[config.mk]
export PLATFORM = asap7
export DESIGN_NAME = mem_bus_interface
export DESIGN_NICKNAME = d
export VERILOG_FILES = /design/src/rtl/mem_bus_interface.sv
export SDC_FILE = /design/constraint.sdc
export NUM_CORES = 1
export LEC_CHECK = 0
export BUFFER_PORTS_ARGS = -buffer_cell BUFx3_ASAP7_75t_R
export CORE_MARGIN = 1.5
export CORE_UTILIZATION = 49
export CORNER = TC
export DETAILED_ROUTE_END_ITERATION = 6
export GPL_ROUTABILITY_DRIVEN = 0
export GPL_TIMING_DRIVEN = 0
export HOLD_SLACK_MARGIN = 5.0
export PLACE_DENSITY = 0.88
export SYNTH_ARGS = -nofsm -noshare
export SYNTH_HDL_FRONTEND = slang
export SYNTH_SLANG_ARGS = --single-unit
[constraint.sdc]
# times in ps, capacitances in fF
create_clock -name CLK -period 420 [get_ports CLK]
set_clock_uncertainty 5 [all_clocks]
set_input_delay 21 -clock CLK [delete_from_list [all_inputs] [get_ports CLK]]
set_output_delay 21 -clock CLK [all_outputs]
set_load 10 [all_outputs]
[src/rtl/mem_bus_interface.sv]
// Bridge between the internal address/data buses and external memory.
// One read or write access per request, with RDY wait states and a bounded timeout.
module mem_bus_interface #(
    parameter int unsigned MAX_WAIT = 15
) (
    input  logic        CLK,
    input  logic        RST,
    input  logic        REQ,
    input  logic        WE,
    input  logic [7:0]  ADL_BUS,
    input  logic [7:0]  ADH_BUS,
    input  logic [7:0]  DB_DATA,
    output logic        BUSY,
    output logic        ACK,
    output logic        TIMEOUT,
    output logic [7:0]  DL_OUT,
    output logic [15:0] A,
    output logic [7:0]  D_OUT,
    input  logic [7:0]  D_IN,
    output logic        RW,
    output logic        MEM_EN,
    input  logic        RDY
);

    // A zero-width counter is not legal, so MAX_WAIT=0 still gets one bit.
    localparam int unsigned CntW = (MAX_WAIT > 0) ? $clog2(MAX_WAIT + 1) : 1;
    localparam logic [CntW-1:0] MaxCnt = CntW'(MAX_WAIT);

    typedef enum logic [1:0] {
        StIdle,
        StSetup,
        StStrobe
    } state_e;

    state_e          state_q, state_d;
    logic [15:0]     addr_q, addr_d;
    logic            rw_q, rw_d;
    logic [7:0]      dout_q, dout_d;
    logic [7:0]      dl_q, dl_d;
    logic            mem_en_q, mem_en_d;
    logic            ack_q, ack_d;
    logic            timeout_q, timeout_d;
    logic [CntW-1:0] cnt_q, cnt_d;

    always_ff @(posedge CLK) begin
        if (RST) begin
            state_q   <= StIdle;
            addr_q    <= 16'h0000;
            rw_q      <= 1'b1;
            dout_q    <= 8'h00;
            dl_q      <= 8'h00;
            mem_en_q  <= 1'b0;
            ack_q     <= 1'b0;
            timeout_q <= 1'b0;
            cnt_q     <= '0;
        end else begin
            state_q   <= state_d;
            addr_q    <= addr_d;
            rw_q      <= rw_d;
            dout_q    <= dout_d;
            dl_q      <= dl_d;
            mem_en_q  <= mem_en_d;
            ack_q     <= ack_d;
            timeout_q <= timeout_d;
            cnt_q     <= cnt_d;
        end
    end

    always_comb begin
        state_d   = state_q;
        addr_d    = addr_q;
        rw_d      = rw_q;
        dout_d    = dout_q;
        dl_d      = dl_q;
        mem_en_d  = mem_en_q;
        ack_d     = 1'b0;
        timeout_d = 1'b0;
        cnt_d     = cnt_q;

        unique case (state_q)
            StIdle: begin
                if (REQ) begin
                    addr_d  = {ADH_BUS, ADL_BUS};
                    rw_d    = ~WE;
                    if (WE) begin
                        dout_d = DB_DATA;
                    end
                    cnt_d   = '0;
                    state_d = StSetup;
                end
            end
            StSetup: begin
                // Address has been stable for a full cycle before the strobe rises.
                mem_en_d = 1'b1;
                state_d  = StStrobe;
            end
            StStrobe: begin
                if (RDY) begin
                    if (rw_q) begin
                        dl_d = D_IN;
                    end
                    mem_en_d = 1'b0;
                    ack_d    = 1'b1;
                    state_d  = StIdle;
                end else if (cnt_q == MaxCnt) begin
                    mem_en_d  = 1'b0;
                    ack_d     = 1'b1;
                    timeout_d = 1'b1;
                    state_d   = StIdle;
                end else begin
                    cnt_d = cnt_q + CntW'(1);
                end
            end
            default: begin
                state_d = StIdle;
            end
        endcase
    end

    assign BUSY    = (state_q != StIdle);
    assign ACK     = ack_q;
    assign TIMEOUT = timeout_q;
    assign DL_OUT  = dl_q;
    assign A       = addr_q;
    assign D_OUT   = dout_q;
    assign RW      = rw_q;
    assign MEM_EN  = mem_en_q;

endmodule

-- Yosys cells after proc, flatten, opt, wreduce, memory -nomap -nowiden
Cells that the tools add are included.
- register bits after elaboration: 42
- input bits: 37
- add/sub/neg operators: 1
- equality and inequality tests: 7
- muxes and demuxes: 13
- bitwise operators: 2
- reduce and logical (&&, ||, !) cells: 12
- operators by type and width (cell ; count):
    4-bit 2-to-1 mux ; 3
    4-bit one-hot mux with 2 select lines ; 1
    2-bit 2-to-1 mux ; 3
    2-bit inequality test, second input constant ; 3
    2-bit one-hot mux with 3 select lines ; 1
    2-bit AND reduction ; 3
    3-bit AND reduction ; 2
    2-bit nonzero test ; 3
    4-bit by 1-bit adder with 4-bit output, second input constant ; 1
    4-bit equality test, second input constant ; 1
    1-bit 2-to-1 mux ; 4
    4-bit AND reduction ; 1
    3-bit inequality test, second input constant ; 1
    3-bit OR reduction ; 1
    2-bit by 1-bit equality test with 1-bit output, second input constant ; 1
    2-bit equality test, second input constant ; 1
    2-bit zero test ; 1
    1-bit inverter ; 2
    1-bit one-hot mux with 2 select lines ; 1
    2-bit OR reduction ; 1

-- Depth between registers and ports, before layout
Gate-level depths: netlist (run 1).
- word-level depth: 4
- mapped depth: 6
- depth with buffers taken out: 4

-- Worst setup path after synthesis (run 1)
No wires, ideal clock.
- path type: register -> register
- start: register state_q[0]
- end: register dl_q[5], in the netlist DL_OUT[5]
- library setup time: 20.1 ps
- arrival time: 198.4 ps
- required time: 394.9 ps
- setup slack: 196.5 ps
- cell stages (with the launch flop): 7
- period minus slack after synthesis: 223.5 ps
- cells stage by stage: DFFHQNx1 -> INVx3 -> OR4x1 -> BUFx6f -> BUFx12f -> NAND2x1 -> OA211x2
- longest elaborated chain between the ends: 2
- RTL lines (item ; RTL line ; source):
    start, declared ; 35 ; state_e state_q, state_d;
    start signal, assigned ; 47 ; state_q <= StIdle;
    start signal, assigned ; 57 ; state_q <= state_d;
    2-bit equality test ; 80 ; unique case (state_q)
    3-bit AND reduction (no line) ; - ;
    end signal, assigned ; 61 ; dl_q <= dl_d;
    end, declared ; 39 ; logic [7:0] dl_q, dl_d;
Every way passes these cells.
A chain may end at the register's enable or synchronous reset.

-- Worst setup path after layout (run 1)
- start: register state_q[1]
- end: output BUSY
- longest elaborated chain between the ends: 1
- RTL lines (item ; RTL line ; source):
    2-bit nonzero test ; 120 ; assign BUSY = (state_q != StIdle);
    end, declared ; 13 ; output logic BUSY,
Every way passes these cells.

==> impl_metrics.yaml, run 1 <==
synth:
  synth_simple_gate_area_share_pct: 16.9
  syn_area_sq_um: 25.4
  synth-seq-cells: 42
  synth_comb_area_leader: "compound AO/OA/AOI/OAI gates"
  syn_inst: 198
  ys_seq_area_share_pct: 48.3
  synthXorXnorAreaFrac_pct: 0
  synth_compound_area_share_pct: 21.5
  synth_nets: 235
  avgSynthCellArea_sq_um: 0.128
  yosysUniqueCellTypes: 22
  synthAdderAreaFrac_pct: 0
  synth-warning-count: 1
cts:
  clk_latency_ps: 53
  clock_path_buffers: 2
  clockRootBuffer: "BUFx2"
  cts_setup_buffers: 0
  cts_made_buffers: 5
  numClockSinks: 42
  htree_levels: 2
  cts_tree: "built"
  clk_pin_slew_ps: 38
  cts_resized: 0
global_route:
  first_global_vias: 2138
  overflow: 0
  grt_pass1_wl_um: 940
  grt_use_total_pct: 7.15
  grt_max_degree: 13
critical_path:
  path_cells: "NAND2x1 > BUFx3 > BUFx3"
  path_class: "reg -> out"
  crit_top_cell: "BUFx3"
  rr_startpoint: "state_q[0]$_SDFFE_PP0P_"
  path_max_fanout: 10
  start_kind: "flop"
  slowest_delay_ps: 77
  reg2regPathDepth: 6
  crit_slowest_cell: "DFFHQNx1"
  arrival_ps: 249
  rrSetupSlack_ps: 185
  required_ps: 394
  r2r-end: "DL_OUT[6]$_SDFFE_PP0P_"
  end_kind: "output pin"
power:
  pwr-share-clk_pct: 23.5
  p_sw_mw: 0.0875
  ir_drop_v: 0.00156
  p_sw_share_pct: 31.4
  p_comb_share_pct: 29.8
  cell_internal_pwr_mw: 0.191
  seqPwrFrac_pct: 46.7
  p_total_mw: 0.279
  p_per_area_nw_per_um2: 7570
  p_leak_nw: 35.5
routing:
  totalWireLength_um: 571
  avgRoutedWirePerCell_um: 1.54
  drt_iter0_markers: 57
  m4_length_um: 76
  drc: 0
  viasPerCell: 5.80
  vias: 2147
  drt-pass1-iter-count: 4
  drt-m2-wl_um: 214
  ant_nets: 0
  route.m3.wl_um: 254
sta:
  relSlewSlack_pct: 80.3
  post-route-min-period_ps: 275
  finalHoldViolCount: 0
  max_freq_mhz: 3630
  rsz0062_at_grt: "false"
  fin_crit_sh_pct: 65.5
  setup_viol: 0
  fin_hold_ws_ps: 6.58
  timing.final.ws_setup_ps: 145
  finalSetupTns_ps: 0
  worst_pin_slew_ps: 63.1
  maxSlewViolCount: 0
cells_and_area:
  drive_gt1_share_pct: 54.4
  nets: 354
  area_growth_pct: 45.3
  final_core_util_pct: 73.6
  fillers: 253
  n_antenna_cell: 0
flow_run:
  cap_violations: 0
placement:
  port_buffers: 71
  hpwl_um: 430
  dp_slack_ps: 188
floorplan:
  die_y_um: 10.2
  rows: 26
  dieArea_sq_um: 104
  initial_core_util_pct: 50.7
  io_pins: 74
  die_w_um: 10.2
  coreArea_sq_um: 50.0
outcome:
  status: "complete, no violations"
min_path:
  min_to: "A[0]$_SDFFE_PP0P_"
  hp-class: "in -> reg"
  hold_start: "ADL_BUS[0]"
  hold_path_depth: 3
==> area by class of cell <==
cell class | count | area [sq um] | area share (%)
sequential | 42 | 12.2 | 33.3
multi-input combinational | 97 | 9.74 | 26.4
timing repair buffer | 112 | 9.20 | 25.0
inverter | 46 | 2.04 | 5.54
tap | 52 | 1.52 | 4.12
buffer | 13 | 1.33 | 3.60
clock buffer | 8 | 0.758 | 2.06
==> cell families after synthesis <==
group,Yosys count
buf+inv,59
simple gates,48
flops,42
compound gates,49
==> placed cells by master (no fill, tap or decap), types with 4 or more instances in the layout <==
master / n
NAND2x1: 12
BUFx2: 54
OR3x1: 17
AO21x1: 11
OA211x2: 33
NOR2x1: 4
AND3x1: 5
BUFx3: 74
INVx1: 45
DFFHQNx1: 42
==> cells in the mapped netlist <==
library cell / n / area share [%]
AND4x2: 1 / 0.46
AO21x1: 11 / 3.8
OR4x1: 3 / 1.2
AND3x1: 5 / 1.7
OR3x1: 17 / 5.9
BUFx3: 3 / 1.0
OAI21x1: 1 / 0.46
BUFx2: 7 / 2.0
BUFx6f: 2 / 1.2
AO32x1: 1 / 0.46
NAND2x1: 12 / 4.1
NOR2x1: 4 / 1.4
AO221x1: 2 / 1.2
AND4x1: 1 / 0.40
BUFx12f: 1 / 1.0
AOI21x1: 1 / 0.46
OA211x2: 33 / 15
AND2x2: 2 / 0.69
INVx3: 1 / 0.29
INVx1: 45 / 7.8
OR2x2: 3 / 1.0
DFFHQNx1: 42 / 48
==> state kept, by name, indices dropped and copies added (netlist names) <==
name	count
A	16
DL_OUT	8
D_OUT	8
cnt_q	4
state_q	2
ACK	1
MEM_EN	1
RW	1
TIMEOUT	1
==> worst max-delay path, delay by kind of cell, from the launching register on <==
kind / cells / cell delay (ps)
flops: 1 / 77
simple gates: 1 / 45
buf+inv: 2 / 71
==> routing by layer <==
layer,track usage (%),share of wire (%)
M4,4.89,13
M7,0,0
M5,2.41,4.4
M2,14.1,37
M6,0,0
M3,13.6,44
==> how the worst max path moves through the flow <==
stage	to	start	cells after the start	slack, ps
2_1_floorplan	DL_OUT[5]$_SDFFE_PP0P_	state_q[0]$_SDFFE_PP0P_	6	197
3_3_place_gp	DL_OUT[5]$_SDFFE_PP0P_	state_q[0]$_SDFFE_PP0P_	6	189
3_5_place_dp	DL_OUT[6]$_SDFFE_PP0P_	state_q[0]$_SDFFE_PP0P_	6	188
4_1_cts	BUSY	state_q[1]$_SDFFE_PP0P_	3	143
5_1_grt	BUSY	state_q[1]$_SDFFE_PP0P_	3	133
6_report	BUSY	state_q[1]$_SDFFE_PP0P_	3	145
==> power by group through the flow <==
stage,clock network (mW),logic (mW),registers (mW)
finish,0.0655,0.0830,0.130
global route,0.0691,0.0860,0.131
CTS,0.0661,0.0827,0.130
detailed placement,0,0.0766,0.136
global placement,0,0.0762,0.135
floorplan,0,0.0549,0.135
==> stage by stage <==
stage / cell area, sq um / cells
final: 36.8 / 370
after floorplan: 25.4 / 198
after global routing: 36.8 / 370
after detailed placement: 33.1 / 321
after CTS: 36.6 / 367
after global placement: 33.1 / 321
==> timing repair <==
action,in CTS,in global routing
endpoints found under the setup margin,0,0
hold endpoints to repair,26,3
hold buffers,38,3
Note: power is estimated with default switching activity, not from simulation.
==> run 2: changes to the inputs <==
clock period = 260 ps   (was 420 ps; I/O delays follow)
==> impl_metrics.yaml, run 2 (synthesis results as in run 1) <==
global_route:
  first_global_vias: 2260
  grt_use_total_pct: 7.87
  grt_pass1_wl_um: 1040
  overflow: 0
  grt_max_degree: 13
cells_and_area:
  nets: 371
  layout_commonest_cell: "BUFx3"
  stdcell_area_sq_um: 38.2
  area_growth_pct: 50.7
  instances_no_fill: 387
  largest_reg_flops: 16
  n_antenna_cell: 0
  layout_common_cells: "78 x BUFx3, 67 x BUFx2, 45 x INVx1, 40 x DFFHQNx1, 33 x OA211x2"
  drive_gt1_share_pct: 57.6
  final_core_util_pct: 76.4
sta:
  fin_hold_ws_ps: 6.72
  maxSlewViolCount: 0
  worst_pin_slew_ps: 64.0
  finalSetupTns_ps: 0
  fin_crit_sh_pct: 95.4
  finalHoldViolCount: 0
  timing.final.ws_setup_ps: 12.0
  setup_viol: 0
  relSlewSlack_pct: 80.0
  rsz0062_at_grt: "false"
  post-route-min-period_ps: 248
  max_freq_mhz: 4030
routing:
  drt-pass1-iter-count: 4
  drt_iter0_markers: 60
  totalWireLength_um: 626
  avgRoutedWirePerCell_um: 1.62
  vias: 2228
  drc: 0
  ant_nets: 0
  viasPerCell: 5.76
placement:
  port_buffers: 71
  postPlaceCellArea_sq_um: 33.1
  hpwl_um: 430
  dp.cells: 321
  dp_slack_ps: 27.9
min_path:
  hp-class: "in -> reg"
critical_path:
  slowest_delay_ps: 80
  path_cells: "BUFx3 > OR4x1 > BUFx6f > BUFx12f > NAND2x1 > OA211x2"
  path_max_fanout: 10
  end_kind: "flop"
  crit_buf_inv: 3
  required_ps: 298
  crit_slowest_cell: "DFFHQNx2"
  arrival_ps: 286
  path_class: "reg -> reg"
  start_kind: "flop"
  crit_family: "flip-flops"
power:
  p_sw_share_pct: 31.5
  pwr-share-clk_pct: 23.2
  p_sw_mw: 0.144
  cell_internal_pwr_mw: 0.313
  p_leak_nw: 37.2
  p_total_mw: 0.457
  seqPwrFrac_pct: 46.0
  p_comb_share_pct: 30.8
  ir_drop_v: 0.00257
  p_per_area_nw_per_um2: 12000
outcome:
  status: "complete, no violations"
cts:
  numClockSinks: 42
  cts_tree: "built"
  htree_levels: 2
  clk_pin_slew_ps: 36
  cts_made_buffers: 5
  clock_path_buffers: 2
  clockRootBuffer: "BUFx2"
  clk_latency_ps: 53
floorplan:
  rows: 26
  die_y_um: 10.2
  coreArea_sq_um: 50.0
  die_w_um: 10.2
  io_pins: 74
  initial_core_util_pct: 50.7
  dieArea_sq_um: 104
flow_run:
  cap_violations: 0
==> run 2: changes by cell type in the layout (fill, tap and decap cells not counted), sizes merged <==
cell	before	now
BUF	133	150
==> run 2: routing by layer <==
layer | wire length (um) | vias up | global-route usage (%)
M7 | 0 | - | 0
M6 | 0 | 0 | 0
M5 | 25 | 0 | 2.45
M4 | 76 | 34 | 4.49
M3 | 301 | 138 | 15.7
M2 | 223 | 1130 | 15.8
M1 | - | 926 | -
==> run 2: worst min-delay path: stages <==
cell and delay (ps):
BUFx2 13, BUFx3 15, OR3x1 18, OR4x1 17, INVx1 6
==> run 2: cell type report <==
class                           count  area (sq um)
Inverter                           46          2.04
Fill cell                         242          11.8
Timing Repair Buffer              129          10.5
Sequential cell                    42          12.3
Buffer                             13          1.33
Multi-Input combinational cell     97          9.80
Clock buffer                        8         0.758
Tap cell                           52          1.52
==> run 2: worst paths after layout <==
check	slack [ps]	cells past startpoint	start	end
worst max register to register	12	6	state_q[1]$_SDFFE_PP0P_	DL_OUT[6]$_SDFFE_PP0P_
worst max-delay path	12	6	state_q[1]$_SDFFE_PP0P_	DL_OUT[6]$_SDFFE_PP0P_
worst min-delay path	7	5	RDY	TIMEOUT$_SDFF_PP0_
worst min register to register	61	2	cnt_q[3]$_SDFFE_PP0P_	TIMEOUT$_SDFF_PP0_
==> run 2: power groups by stage <==
stage	Sequential (mW)	Clock, mW	Combinational [mW]
5_1_grt	0.211	0.112	0.146
2_1_floorplan	0.218	0	0.0886
3_3_place_gp	0.219	0	0.123
6_report	0.211	0.106	0.141
4_1_cts	0.211	0.107	0.138
3_5_place_dp	0.219	0	0.124
==> run 2: repair_timing <==
item / 4_1_cts / 5_1_grt
endpoints found under the setup margin: 1 / 1
endpoints found under the hold margin: 41 / 0
hold buffers: 54 / 0
gates resized for setup: 1 / 2
setup buffers: 0 / 4
pin swaps: 0 / 1
==> run 3: changes to the inputs <==
BUFFER_PORTS_ARGS = not set   (was -buffer_cell BUFx3_ASAP7_75t_R)
DONT_BUFFER_PORTS = 1   (was not set)
PLACE_DENSITY = 0.75   (was 0.88)
==> impl_metrics.yaml, run 3 (synthesis results as in run 1) <==
cells_and_area:
  largest_reg_flops: 16
  layout_commonest_cell: "BUFx2"
  nets: 335
  layout_common_cells: "103 x BUFx2, 45 x INVx1, 42 x DFFHQNx1, 33 x OA211x2, 17 x OR3x1"
  stdcell_area_sq_um: 34.6
  area_growth_pct: 36.4
  n_antenna_cell: 0
  drive_gt1_share_pct: 51.5
placement:
  dp_slack_ps: 18.5
  hpwl_um: 407
  postPlaceCellArea_sq_um: 26.9
  port_buffers: 0
power:
  p_leak_nw: 31.4
  p_sw_mw: 0.143
  p_sw_share_pct: 32.1
  p_total_mw: 0.446
  p_comb_share_pct: 26.9
  p_per_area_nw_per_um2: 12900
  seqPwrFrac_pct: 47.2
  pwr-share-clk_pct: 25.9
  ir_drop_v: 0.00307
  cell_internal_pwr_mw: 0.303
routing:
  avgRoutedWirePerCell_um: 1.76
  ant_nets: 0
  vias: 2154
  totalWireLength_um: 618
  drt_iter0_markers: 54
  drt-pass1-iter-count: 4
  viasPerCell: 6.14
  drc: 0
floorplan:
  initial_core_util_pct: 50.7
  die_w_um: 10.2
  io_pins: 74
  die_y_um: 10.2
  dieArea_sq_um: 104
  coreArea_sq_um: 50.0
  rows: 26
critical_path:
  arrival_ps: 289
  start_kind: "flop"
  end_kind: "flop"
  required_ps: 299
  path_class: "reg -> reg"
  path_max_fanout: 5
  reg2regPathDepth: 7
sta:
  maxSlewViolCount: 0
  setup_viol: 0
  max_freq_mhz: 4000
  timing.final.ws_setup_ps: 10.2
  finalSetupTns_ps: 0
  rsz0062_at_grt: "true"
  finalHoldViolCount: 0
  relSlewSlack_pct: 66.6
  worst_pin_slew_ps: 107
  post-route-min-period_ps: 250
  fin_crit_sh_pct: 96.1
  fin_hold_ws_ps: 10.1
flow_run:
  cap_violations: 0
cts:
  htree_levels: 2
  clockRootBuffer: "BUFx2"
  cts_resized: 0
  clock_path_buffers: 2
  cts_tree: "built"
  clk_pin_slew_ps: 40
  cts_made_buffers: 5
  clk_latency_ps: 53
  numClockSinks: 42
global_route:
  first_global_vias: 2052
  overflow: 0
  grt_use_total_pct: 7.14
  grt_pass1_wl_um: 920
  grt_max_degree: 14
min_path:
  hold_path_depth: 4
  hp-class: "in -> reg"
outcome:
  status: "complete, no violations"
run 3: cell types whose count changed in the layout (fill, tap and decap cells not counted), sizes merged:
| cell | before | now |
|---|---|---|
| BUF | 150 | 113 |
| INV | 46 | 47 |
run 3: repair_timing:
action / CTS / global route
hold buffers: 90 / 1
setup endpoints to repair: 0 / 2
hold endpoints to repair: 41 / 1
setup buffers: 0 / 2
run 3: metal layers:
layer  vias up  GRT usage (%)  wire length, um
M2        1126           13.8              220
M4          33           4.69               85
M5           0           2.57               31
M1         854              -                -
M3         141           13.9              280
M7           -              0                0
M6           0              0                0
run 3: final timing paths:
path,endpoint,slack (ps),startpoint
setup / recovery,DL_OUT[2]$_SDFFE_PP0P_,10,state_q[0]$_SDFFE_PP0P_
hold / removal,cnt_q[3]$_SDFFE_PP0P_,10,REQ
setup reg to reg,DL_OUT[2]$_SDFFE_PP0P_,10,state_q[0]$_SDFFE_PP0P_
hold reg to reg,TIMEOUT$_SDFF_PP0_,59,cnt_q[3]$_SDFFE_PP0P_
run 3: through the flow:
step	utilization, %	std cells
6_report	69.1	351
5_1_grt	69.1	351
4_1_cts	68.5	348
3_5_place_dp	53.7	250
3_3_place_gp	53.7	250
2_1_floorplan	-	198
run 3: layout make-up:
class                   instances  area (sq um)
inverters                      46          2.04
well taps                      52          1.52
clock buffers                   7         0.773
repair buffers                 93          6.87
clock inverters                 1        0.0729
flip-flops and latches         42          12.2
fillers                       282          15.5
plain buffers                  13          1.33
multi-input cells              97          9.74
run 3: power groups by stage:
stage	clock [mW]	combinational (mW)	sequential (mW)
floorplan	0	0.0886	0.218
global placement	0	0.0946	0.219
detailed placement	0	0.0949	0.219
CTS	0.118	0.118	0.210
global route	0.123	0.123	0.211
finish	0.116	0.120	0.210
run 3: critical path: stages, from the launching register on:
cell	delay, ps
DFFHQNx1	78
INVx3	15
OR4x1	42
BUFx6f	22
BUFx6f	19
NAND2x1	11
OA211x2	28
BUFx2	17
